## config.mk

```make
export PLATFORM = asap7
export DESIGN_NAME = mux_4_arbiter
export DESIGN_NICKNAME = d
export VERILOG_FILES = /design/src/rtl/mux_4_arbiter.sv
export SDC_FILE = /design/constraint.sdc
export NUM_CORES = 1
export LEC_CHECK = 0
export BUFFER_PORTS_ARGS = -buffer_cell BUFx2_ASAP7_75t_R
export CAP_MARGIN = 20
export CELL_PAD_IN_SITES_DETAIL_PLACEMENT = 0
export CELL_PAD_IN_SITES_GLOBAL_PLACEMENT = 1
export CORE_ASPECT_RATIO = 2
export CORE_UTILIZATION = 40
export CORNER = TC
export CTS_BUF_LIST = BUFx2_ASAP7_75t_R BUFx4_ASAP7_75t_R BUFx8_ASAP7_75t_R
export DETAILED_ROUTE_END_ITERATION = 8
export HOLD_SLACK_MARGIN = 10.0
export PLACE_DENSITY = 0.85
export SLEW_MARGIN = 30
export SYNTH_ARGS = -nofsm -noshare
export SYNTH_HDL_FRONTEND = slang
export SYNTH_SLANG_ARGS = --single-unit
```

## constraint.sdc

```tcl
# times in ps, capacitances in fF
create_clock -name clk -period 294 [get_ports clk]
set_input_delay 29.4 -clock clk [delete_from_list [all_inputs] [get_ports clk]]
set_output_delay 29.4 -clock clk [all_outputs]
set_load 2 [all_outputs]
```

## src/rtl/mux_4_arbiter.sv

```systemverilog
// mux_4_arbiter: round-robin, hold-limited arbiter that owns the mux_4 select and registers the granted beat
//   clk, rst_n               : clock, asynchronous active-low reset
//   req[3:0]                 : requests, bit0=a .. bit3=d
//   data_a..data_d           : requester data
//   gnt, sel                 : registered one-hot grant and matching mux select
//   out_data, out_valid      : registered data stream of the granted requester
//   busy                     : registered, high while a grant is held
module mux_4_arbiter #(
  parameter int WIDTH    = 4,
  parameter int HOLD_MAX = 4
) (
  input  logic             clk,
  input  logic             rst_n,
  input  logic [3:0]       req,
  input  logic [WIDTH-1:0] data_a,
  input  logic [WIDTH-1:0] data_b,
  input  logic [WIDTH-1:0] data_c,
  input  logic [WIDTH-1:0] data_d,
  output logic [3:0]       gnt,
  output logic [1:0]       sel,
  output logic [WIDTH-1:0] out_data,
  output logic             out_valid,
  output logic             busy
);
  typedef enum logic {IDLE, GRANT} state_t;
  state_t           state_q, state_d;
  logic [1:0]       ptr_q, ptr_d, sel_q, sel_d, scan, win;
  logic [3:0]       cnt_q, cnt_d, gnt_q, gnt_d;
  logic [WIDTH-1:0] od_q, od_d, own_data;
  logic             ov_q, ov_d, busy_q, busy_d, own_req, rel;
  always_comb begin
    own_data = sel_q == 2'd0 ? data_a : sel_q == 2'd1 ? data_b : sel_q == 2'd2 ? data_c : data_d;
    own_req  = req[sel_q];
    rel      = state_q == GRANT && (!own_req || cnt_q == 4'(HOLD_MAX));
    // a release re-arbitrates at the same edge starting just past the old owner
    scan     = rel ? sel_q + 2'd1 : ptr_q;
    win      = scan;
    for (int i = 3; i >= 0; i--)
      if (req[scan + 2'(i)]) win = scan + 2'(i);
    state_d = state_q;
    ptr_d   = ptr_q;
    cnt_d   = cnt_q;
    gnt_d   = gnt_q;
    sel_d   = sel_q;
    busy_d  = busy_q;
    ov_d    = state_q == GRANT && own_req;
    od_d    = ov_d ? own_data : od_q;
    if (state_q == IDLE || rel) begin
      if (rel) ptr_d = scan;
      if (|req) begin
        state_d = GRANT;
        gnt_d   = 4'b0001 << win;
        sel_d   = win;
        cnt_d   = 4'd1;
        busy_d  = 1'b1;
      end else if (rel) begin
        state_d = IDLE;
        gnt_d   = 4'b0000;
        cnt_d   = 4'd0;
        busy_d  = 1'b0;
      end
    end else begin
      cnt_d = cnt_q + 4'd1;
    end
  end
  always_ff @(posedge clk or negedge rst_n) begin
    if (!rst_n) begin
      state_q <= IDLE;
      ptr_q   <= 2'd0;
      cnt_q   <= 4'd0;
      gnt_q   <= 4'd0;
      sel_q   <= 2'd0;
      od_q    <= '0;
      ov_q    <= 1'b0;
      busy_q  <= 1'b0;
    end else begin
      state_q <= state_d;
      ptr_q   <= ptr_d;
      cnt_q   <= cnt_d;
      gnt_q   <= gnt_d;
      sel_q   <= sel_d;
      od_q    <= od_d;
      ov_q    <= ov_d;
      busy_q  <= busy_d;
    end
  end
  assign gnt       = gnt_q;
  assign sel       = sel_q;
  assign out_data  = od_q;
  assign out_valid = ov_q;
  assign busy      = busy_q;
endmodule

```

# After elaboration in Yosys (flattened, before gate mapping)
# Cells that the tools add are included.
# W data, S select, Z words.
word_totals:
  romBits: 0
  ramBits: 0
  register_bits: 18
  latch_bits: 0
  input_bits: 22
  n_memories: 0
  wordCells: 58
  out_inout_bits: 12
classes:
  n_mux: 24
  add_sub_neg: 5
  bitwise_logic: 1
  n_reduce_logical: 11
  eq_ne: 4
  div: 0
  order_cmp: 5
  mul: 0
  shift: 1
op_table:
  columns: ["cell", "n"]
  rows:
  - ["$mux W4", 7]
  - ["$lt A2 B3 Y1 const B", 5]
  - ["$bmux W1 S2", 5]
  - ["$mux W2", 5]
  - ["$mux W1", 7]
  - ["$reduce_and A2 Y1", 3]
  - ["$add A2 B1 Y2 const B", 2]
  - ["$add A2 B2 Y2 const B", 2]
  - ["$add A4 B1 Y4 const B", 1]
  - ["$eq A4 B3 Y1 const B", 1]
  - ["$reduce_or A4 Y1", 1]
  - ["$shl A1 B2 Y4 const A", 1]
  - ["$ne A3 B2 Y1 const B", 1]
  - ["$eq A2 B1 Y1 const B", 1]
  - ["$eq A2 B2 Y1 const B", 1]
  - ["$logic_and A1 B1 Y1", 2]
  - ["$logic_not A2 Y1", 1]
  - ["$logic_or A1 B1 Y1", 2]
  - ["$reduce_bool A2 Y1", 1]
  - ["$logic_not A1 Y1", 1]
  - ["$not A1 Y1", 1]

# Longest topological paths before layout
# Gate-level depths: netlist (run 1).
logic_depth:
  word_depth: 15
  ltp_mapped: 9
  depth_no_buf: 7

# Worst setup path before layout (run 1)
# Ideal clock, no wire load.
synth_path:
  path_kind: "flip-flop to flip-flop"
  from: "register sel_q[0], in the netlist sel[0]"
  to: "register gnt_q[0], in the netlist gnt[0]"
  t_arrival_ps: 291.3
  slack_ps: -23.9
  n_path_buf: 2
  required_ps: 267.4
  stages_incl_launch_ff: 9
  setup_time_ps: 26.6
  period_less_slack_ps: 317.9
  cell_sequence: "DFFASRHQNx1 -> BUFx3 -> OA21x2 -> AO221x1 -> BUFx3 -> OR3x1 -> AO32x1 -> OA31x2 -> AOI211x1"
synth_between:
  elab_chain_len: 15
  elab_cells_between_ends: 27
  classes_between: "add/sub (4); shift (1); mux (16); reduce/logical (6)"
synth_rtl:
  columns: ["element", "line_no", "rtl"]
  rows:
  - ["start, declared", "27", "logic [1:0] ptr_q, ptr_d, sel_q, sel_d, scan, win;"]
  - ["start signal, assigned", "81", "sel_q <= sel_d;"]
  - ["$bmux W1 S2", "33", "own_req = req[sel_q];"]
  - ["$mux W1 (not written as such)", "33", null]
  - ["$logic_not A1 Y1", "34", "rel = state_q == GRANT && (!own_req || cnt_q == 4'(HOLD_MAX));"]
  - ["$logic_or A1 B1 Y1", "34", null]
  - ["$logic_and A1 B1 Y1", "34", null]
  - ["$mux W2", "36", "scan = rel ? sel_q + 2'd1 : ptr_q;"]
  - ["$add A2 B2 Y2", "39", "if (req[scan + 2'(i)]) win = scan + 2'(i);"]
  - ["$bmux W1 S2", "39", null]
  - ["$mux W1 (not written as such)", "39", null]
  - ["$mux W2 (4 in series)", "39", null]
  - ["$shl A1 B2 Y4", "52", "gnt_d = 4'b0001 << win;"]
  - ["$mux W4", "50", "if (|req) begin"]
  - ["end signal, assigned", "80", "gnt_q <= gnt_d;"]
  - ["end, declared", "28", "logic [3:0] cnt_q, cnt_d, gnt_q, gnt_d;"]
# Several ways; a longest one is shown, not always the timed one. The select of a mux whose other input is x is not followed.
# A chain may end at the register's enable or synchronous reset.

# Final worst setup path (run 1)
layout_path:
  from: "register sel_q[0], in the netlist sel[0]"
  to: "register gnt_q[1], in the netlist gnt[1]"
# Same word-level chain as after synthesis.

==> results of run 1 <==
[per-stage QoR]
| stage | setup slack [ps] | instances | setup TNS, ps | utilization |
|---|---|---|---|---|
| after floorplan | -20.4 | 180 | -91.5 | - |
| after global placement | -33.2 | 313 | -245 | 0.565 |
| after detailed placement | -36.4 | 313 | -283 | 0.565 |
| after CTS | -26.7 | 321 | -160 | 0.582 |
| after global routing | -40.4 | 322 | -304 | 0.585 |
| final | -34.1 | 322 | -231 | 0.585 |
[state kept, by name, indices dropped and copies added, names as in the netlist]
register,count
cnt_q,4
gnt,4
out_data,4
out_valid,1
ptr_q,2
sel,2
state_q,1
[metal layers]
layer	GRT usage	vias up	wire [µm]
M7	0	-	0
M2	0.116	942	137
M6	0	0	0
M5	0.0268	0	18
M4	0.0136	20	23
M1	-	707	-
M3	0.169	63	284
[synth_stat cells]
library cell,instances
AO21x1,6
BUFx6f,1
INVx1,27
BUFx2,2
TIEHIx1,1
AND4x1,3
AND2x4,1
AND2x2,10
XOR2x2,1
DFFASRHQNx1,18
AO221x1,2
OR2x6,1
OA33x2,1
OR4x2,1
INVx2,3
NAND2x1,18
AO32x1,5
OA21x2,3
AOI221x1,1
AND3x1,3
OA211x2,11
OR2x2,4
AO31x2,2
OA31x2,1
AND5x1,1
INVx8,1
OR3x1,11
BUFx12f,1
AO33x2,1
OAI21x1,8
AOI211x1,2
NOR2x1,7
NAND3x1,1
BUFx3,4
[cell type report]
type                       count  area, µm²
sequential                    18       6.82
inverter                      31       1.52
fill                         302       20.8
tie                           18      0.787
clock buffer                   4      0.394
timing repair buffer          72       5.98
multi-input combinational    105       11.7
tap                           74       2.16
[kinds of logic after synthesis]
| logic type | Yosys count |
|---|---|
| buffers and inverters | 39 |
| xor gates and xnor gates | 1 |
| AOI/OAI and AO/OA | 43 |
| and+or+nand+nor | 61 |
| other | 1 |
| DFF | 18 |
[what timing repair did]
| action | CTS | global route |
|---|---|---|
| gates cloned | 0 | 1 |
| setup buffers | 2 | 0 |
| endpoints found under the hold margin | 18 | 0 |
| pin swaps | 6 | 8 |
| setup endpoints to repair | 14 | 12 |
| resized for setup | 3 | 1 |
| hold buffers | 2 | 0 |
[power groups by stage]
stage | logic [mW] | clock network [mW] | registers [mW]
floorplan | 0.377 | 0 | 0.143
global placement | 0.499 | 0 | 0.146
detailed placement | 0.503 | 0 | 0.146
CTS | 0.518 | 0.0458 | 0.141
global route | 0.547 | 0.0476 | 0.143
finish | 0.524 | 0.0451 | 0.140
[final timing paths]
check,start,end,slack (ps),depth (start not counted)
worst max-delay path,sel[0]$_DFFE_PN0P_,gnt[1]$_DFFE_PN0P_,-34,9
worst min-delay path,rst_n,out_valid$_DFF_PN0_,18,3
worst max register to register,sel[0]$_DFFE_PN0P_,gnt[1]$_DFFE_PN0P_,-34,9
worst min register to register,out_data[3]$_DFFE_PN0P_,out_data[3]$_DFFE_PN0P_,55,1
max in group asynchronous,rst_n,cnt_q[1]$_DFFE_PN0P_,252,3
min in group clk,data_d[3],out_data[3]$_DFFE_PN0P_,30,5
[worst reg2reg max path, stage by stage (launching register included)]
cell         delay, ps
DFFASRHQNx1         67
BUFx3               30
NAND2x2             14
OA21x2              25
AOI221x1            32
BUFx3               36
AND3x1              19
OR3x1               30
OA211x2             39
AO32x1              31
==> results.sh, run 1 <==
export IMPL_run_status="finished with violations"
export IMPL_failed_checks="negative setup slack"
export IMPL_synth_seq_area_share=0.332
export IMPL_startpoint_type="register"
export IMPL_critical_path_most_common_cell="BUFx3"
export IMPL_cts_tree="built"
export IMPL_worst_slew_pin_slew_ps=80.5
export IMPL_grt_setup_unrepaired="true"
export IMPL_static_leakage_power_nw=20.8
export IMPL_drt_vias_per_instance=5.38
export IMPL_synth_seq_cells=18
export IMPL_post_layout_net_count=271
export IMPL_remaining_drc_errors=0
export IMPL_final_antenna_net_count=0
export IMPL_root_buffer="BUFx2"
export IMPL_critical_path_max_fanout=5
export IMPL_port_buffer_count=33
export IMPL_setup_worst_path_end_class="register"
export IMPL_clock_sinks=18
export IMPL_die_area_um2=85.8
export IMPL_critPathRequiredTime_ps=336
export IMPL_switching_part_of_the_total_power=0.414
export IMPL_critical_path_cell_chain="BUFx3 -> NAND2x2 -> OA21x2 -> AOI221x1 -> BUFx3 -> AND3x1 -> OR3x1 -> OA211x2 -> AO32x1"
export IMPL_netlist_area_um2=20.5
export IMPL_synth_area_leader_cell="DFFASRHQNx1"
export IMPL_synthesis_instances=163
export IMPL_grt_start_max_net_pins=20
export IMPL_dp_hpwl_um=383
export IMPL_worst_endpoint_arrival_ps=370
export IMPL_synth_compound_area_share=0.265
export IMPL_setup_slack_ps=-34.1
export IMPL_grt_pass1_wl_um=755
export IMPL_fin_area_um2=29.3
export IMPL_grt_remaining_overflow=0
export IMPL_synth_comb_area_leader="simple AND/OR/NAND/NOR gates"
export IMPL_worst_ir_drop_vdd_uv=7890
export IMPL_finalHoldWorstSlack_ps=17.9
export IMPL_synth_warnings=1
export IMPL_starting_utilization_of_the_core_area=0.409
export IMPL_final_hold_viol_count=0
export IMPL_core_rowCount=37
export IMPL_setup_viol_count_final=10
export IMPL_relSlewSlack=0.748
export IMPL_layout_common_cells="BUFx2, BUFx3, INVx1, DFFASRHQNx1, TIEHIx1"
export IMPL_flow_area_growth_from_synthesis_pct=42.8
export IMPL_drt_pass1_iter_count=2
export IMPL_synthXorXnorAreaFrac=0.00781
export IMPL_postSynthAreaPerCell_um2=0.126
export IMPL_power_density_nw_per_um2=24200
export IMPL_tritoncts_num_buffers=3
export IMPL_detailedRoute_firstIterationViolations=36
export IMPL_power_mw=0.710
export IMPL_timing_setup_critical_path_class="reg -> reg"
export IMPL_cp_slowest_stage_delay_ps=67
export IMPL_finalClockSkew_ps=4.48
export IMPL_power_net_switching_mw=0.294
export IMPL_comb_power_share=0.739
export IMPL_final_min_period_over_clock_period=1.12
export IMPL_die_x_um=7.07
export IMPL_diodes=0
export IMPL_p_int_mw=0.416
export IMPL_htreeDepth=1
export IMPL_drive_gt1_frac=0.492
export IMPL_clock_tree_buffer_depth=2
export IMPL_vias=1732
export IMPL_clock_edge_transition_at_the_registers_on_the_reported_setup_and_hold_paths_ps=33
export IMPL_totalWireLength_um=464
export IMPL_synth_simple_gate_area_share=0.275
export IMPL_critical_path_buf_inv_count=2
export IMPL_mostFrequentLayoutCell="BUFx2"
export IMPL_timing_max_cap_violations=0
export IMPL_synth_largest_type_area_fraction=0.332
export IMPL_period_needed_ps=328
export IMPL_placedInstanceArea_um2=28.3
export IMPL_critPathTopFamily="compound AO/OA/AOI/OAI gates"
export IMPL_grtUsageTotal=0.0684
export IMPL_synth_lib_cells_used_distinct=34
export IMPL_achievable_frequency_ghz=3.05
export IMPL_routed_wl_per_cell_um=1.44
export IMPL_boundary_pin_count=34
export IMPL_critPathSlowestCell="DFFASRHQNx1"
export IMPL_grt_pass1_vias=1781
export IMPL_power_clock_fraction=0.064
export IMPL_gpl_final_weighted_congestion=0.512
export IMPL_source_to_sink_clock_delay_at_the_later_pin_of_the_worst_skew_pair_ps=46
export IMPL_synthesized_area_fraction_occupied_by_adder_cells=0
export IMPL_ys_top_cells_by_area="DFFASRHQNx1, NAND2x1, OA211x2"
export IMPL_die_height_um=12.1
export IMPL_core_area_um2=50.2
export IMPL_timing_final_max_slew_violations=0
export IMPL_sequential_power_share=0.198
export IMPL_holdCritPathClass="in -> async"
Power figures use the tool's default switching activity.
==> run 2, diff against run 1 <==
--- a/config.mk
+++ b/config.mk
@@ -16,6 +16,7 @@
 export DETAILED_ROUTE_END_ITERATION = 8
 export HOLD_SLACK_MARGIN = 10.0
 export PLACE_DENSITY = 0.85
+export SKIP_LAST_GASP = 1
 export SLEW_MARGIN = 30
 export SYNTH_ARGS = -nofsm -noshare
 export SYNTH_HDL_FRONTEND = slang
==> run 2 against run 1 <==
Net effect: power hardly changed; non-clock buffer count stayed put; the run still ends with negative setup slack unresolved; sequential power about the same; sequential share of layout area stayed put; clock power about the same; largest cell class unchanged; cell count is the same.
==> results.sh, run 2 (same netlist as run 1, synthesis figures left out) <==
export IMPL_run_status="finished with violations"
export IMPL_failed_checks="negative setup slack"
export IMPL_reg2reg_setup_slack_ps=-34
export IMPL_fin_area_um2=29.3
export IMPL_worst_endpoint_arrival_ps=370
export IMPL_m3_length_um=285
export IMPL_critical_path_max_fanout=5
export IMPL_die_x_um=7.07
export IMPL_starting_utilization_of_the_core_area=0.409
export IMPL_final_antenna_net_count=0
export IMPL_diodes=0
export IMPL_holdCritPathClass="in -> async"
export IMPL_vias=1734
export IMPL_gpl_final_weighted_congestion=0.512
export IMPL_grt_pass1_wl_um=755
export IMPL_routedLengthm2_um=138
export IMPL_dr_wl_m4_um=21
export IMPL_mostFrequentLayoutCell="BUFx2"
export IMPL_cp_slowest_stage_delay_ps=67
export IMPL_placedInstanceArea_um2=28.3
export IMPL_setup_viol_count_final=10
export IMPL_clock_sinks=18
export IMPL_worst_ir_drop_vdd_uv=7910
export IMPL_dr_max_layer_used="M5"
export IMPL_remaining_drc_errors=0
export IMPL_worstRegToRegCells=9
export IMPL_die_area_um2=85.8
export IMPL_routed_wl_per_cell_um=1.44
export IMPL_fin_cells=322
export IMPL_static_leakage_power_nw=20.8
export IMPL_finalHoldWorstSlack_ps=17.9
export IMPL_timing_setup_critical_path_class="reg -> reg"
export IMPL_post_layout_net_count=271
export IMPL_setup_slack_ps=-34.3
export IMPL_timing_final_max_slew_violations=0
export IMPL_critical_path_most_common_cell="BUFx3"
export IMPL_core_area_um2=50.2
export IMPL_final_hold_viol_count=0
export IMPL_source_to_sink_clock_delay_at_the_later_pin_of_the_worst_skew_pair_ps=46
export IMPL_dp_hpwl_um=383
export IMPL_clock_edge_transition_at_the_registers_on_the_reported_setup_and_hold_paths_ps=33
export IMPL_critical_path_cell_chain="BUFx3 -> NAND2x2 -> OA21x2 -> AOI221x1 -> BUFx3 -> AND3x1 -> OR3x1 -> OA211x2 -> AO32x1"
export IMPL_critPathSlowestCell="DFFASRHQNx1"
export IMPL_root_buffer="BUFx2"
export IMPL_tritoncts_num_buffers=3
export IMPL_grt_pass1_vias=1777
export IMPL_setup_worst_path_end_class="register"
export IMPL_layout_common_cells="BUFx2, BUFx3, INVx1, DFFASRHQNx1, TIEHIx1"
export IMPL_drt_vias_per_instance=5.39
export IMPL_htreeDepth=1
export IMPL_drt_pass1_iter_count=2
export IMPL_critical_path_buf_inv_count=2
export IMPL_relSlewSlack=0.748
export IMPL_boundary_pin_count=34
export IMPL_finalClockSkew_ps=4.49
export IMPL_clock_tree_buffer_depth=2
export IMPL_achievable_frequency_ghz=3.05
export IMPL_r2r_end="gnt[1]$_DFFE_PN0P_"
export IMPL_critPathTopFamily="compound AO/OA/AOI/OAI gates"
export IMPL_placedCellCount=313
export IMPL_grt_remaining_overflow=0
export IMPL_timing_max_cap_violations=0
export IMPL_power_density_nw_per_um2=24200
export IMPL_grtUsageTotal=0.0684
export IMPL_critPathRequiredTime_ps=336
export IMPL_setup_tns_ps=-235
export IMPL_die_height_um=12.1
export IMPL_drive_gt1_frac=0.492
export IMPL_grt_setup_unrepaired="true"
export IMPL_period_needed_ps=328
export IMPL_detailedRoute_firstIterationViolations=36
export IMPL_core_rowCount=37
export IMPL_worst_slew_pin_slew_ps=80.5
export IMPL_port_buffer_count=33
export IMPL_cts_tree="built"
export IMPL_startpoint_type="register"
export IMPL_grt_start_max_net_pins=20
export IMPL_power_mw=0.710
export IMPL_flow_area_growth_from_synthesis_pct=42.8
export IMPL_critical_path_reg2reg_startpoint="sel[0]$_DFFE_PN0P_"
export IMPL_final_min_period_over_clock_period=1.12
export IMPL_totalWireLength_um=464
==> run 2: cell counts in the layout (fill, tap and decap cells not counted) <==
No cell type changed its count.
==> run 2: cell type report <==
cell class                      instances  area (µm²)
Tie cell                               18       0.787
Tap cell                               74        2.16
Fill cell                             302        20.8
Inverter                               31        1.52
Sequential cell                        18        6.82
Timing Repair Buffer                   72        5.98
Clock buffer                            4       0.394
Multi-Input combinational cell        105        11.7
==> run 2: layer usage <==
layer | vias up | global-route usage
M7 | - | 0
M6 | 0 | 0
M5 | 0 | 0.0268
M4 | 20 | 0.0136
M3 | 65 | 0.169
M2 | 942 | 0.116
M1 | 707 | -
==> run 2: worst max-delay path by stage <==
stage                             from                 end  slack [ps]  depth (start not counted)
floorplan           sel[0]$_DFFE_PN0P_  gnt[0]$_DFFE_PN0P_         -20                          8
global route        sel[0]$_DFFE_PN0P_  gnt[2]$_DFFE_PN0P_         -41                          9
finish              sel[0]$_DFFE_PN0P_  gnt[1]$_DFFE_PN0P_         -34                          9
global placement    sel[0]$_DFFE_PN0P_  gnt[3]$_DFFE_PN0P_         -33                          8
detailed placement  sel[0]$_DFFE_PN0P_  gnt[3]$_DFFE_PN0P_         -36                          8
CTS                 sel[0]$_DFFE_PN0P_  gnt[1]$_DFFE_PN0P_         -27                          9
==> run 2: worst reg2reg max path, stage by stage, from the launching register on <==
cell         delay (ps)
DFFASRHQNx1          67
BUFx3                30
NAND2x2              14
OA21x2               25
AOI221x1             33
BUFx3                36
AND3x1               19
OR3x1                30
OA211x2              39
AO32x1               31
==> run 2: repair_timing <==
item | 4_1_cts | 5_1_grt
gates resized for setup | 3 | 1
endpoints found under the setup margin | 14 | 12
pin swaps | 5 | 8
cloned | 0 | 1
hold buffers | 2 | 0
setup buffers | 2 | 0
hold endpoints to repair | 18 | 0
==> run 2: through the flow <==
step | setup slack [ps] | util
detailed placement | -36.4 | 0.565
global route | -41.5 | 0.585
floorplan | -20.4 | -
global placement | -33.2 | 0.565
finish | -34.3 | 0.585
CTS | -26.7 | 0.582
==> run 2: power by group <==
group          switching [mW]  internal (mW)  total (mW)
combinational           0.248          0.276       0.524
sequential             0.0222          0.118       0.140
clock                  0.0232         0.0219      0.0451
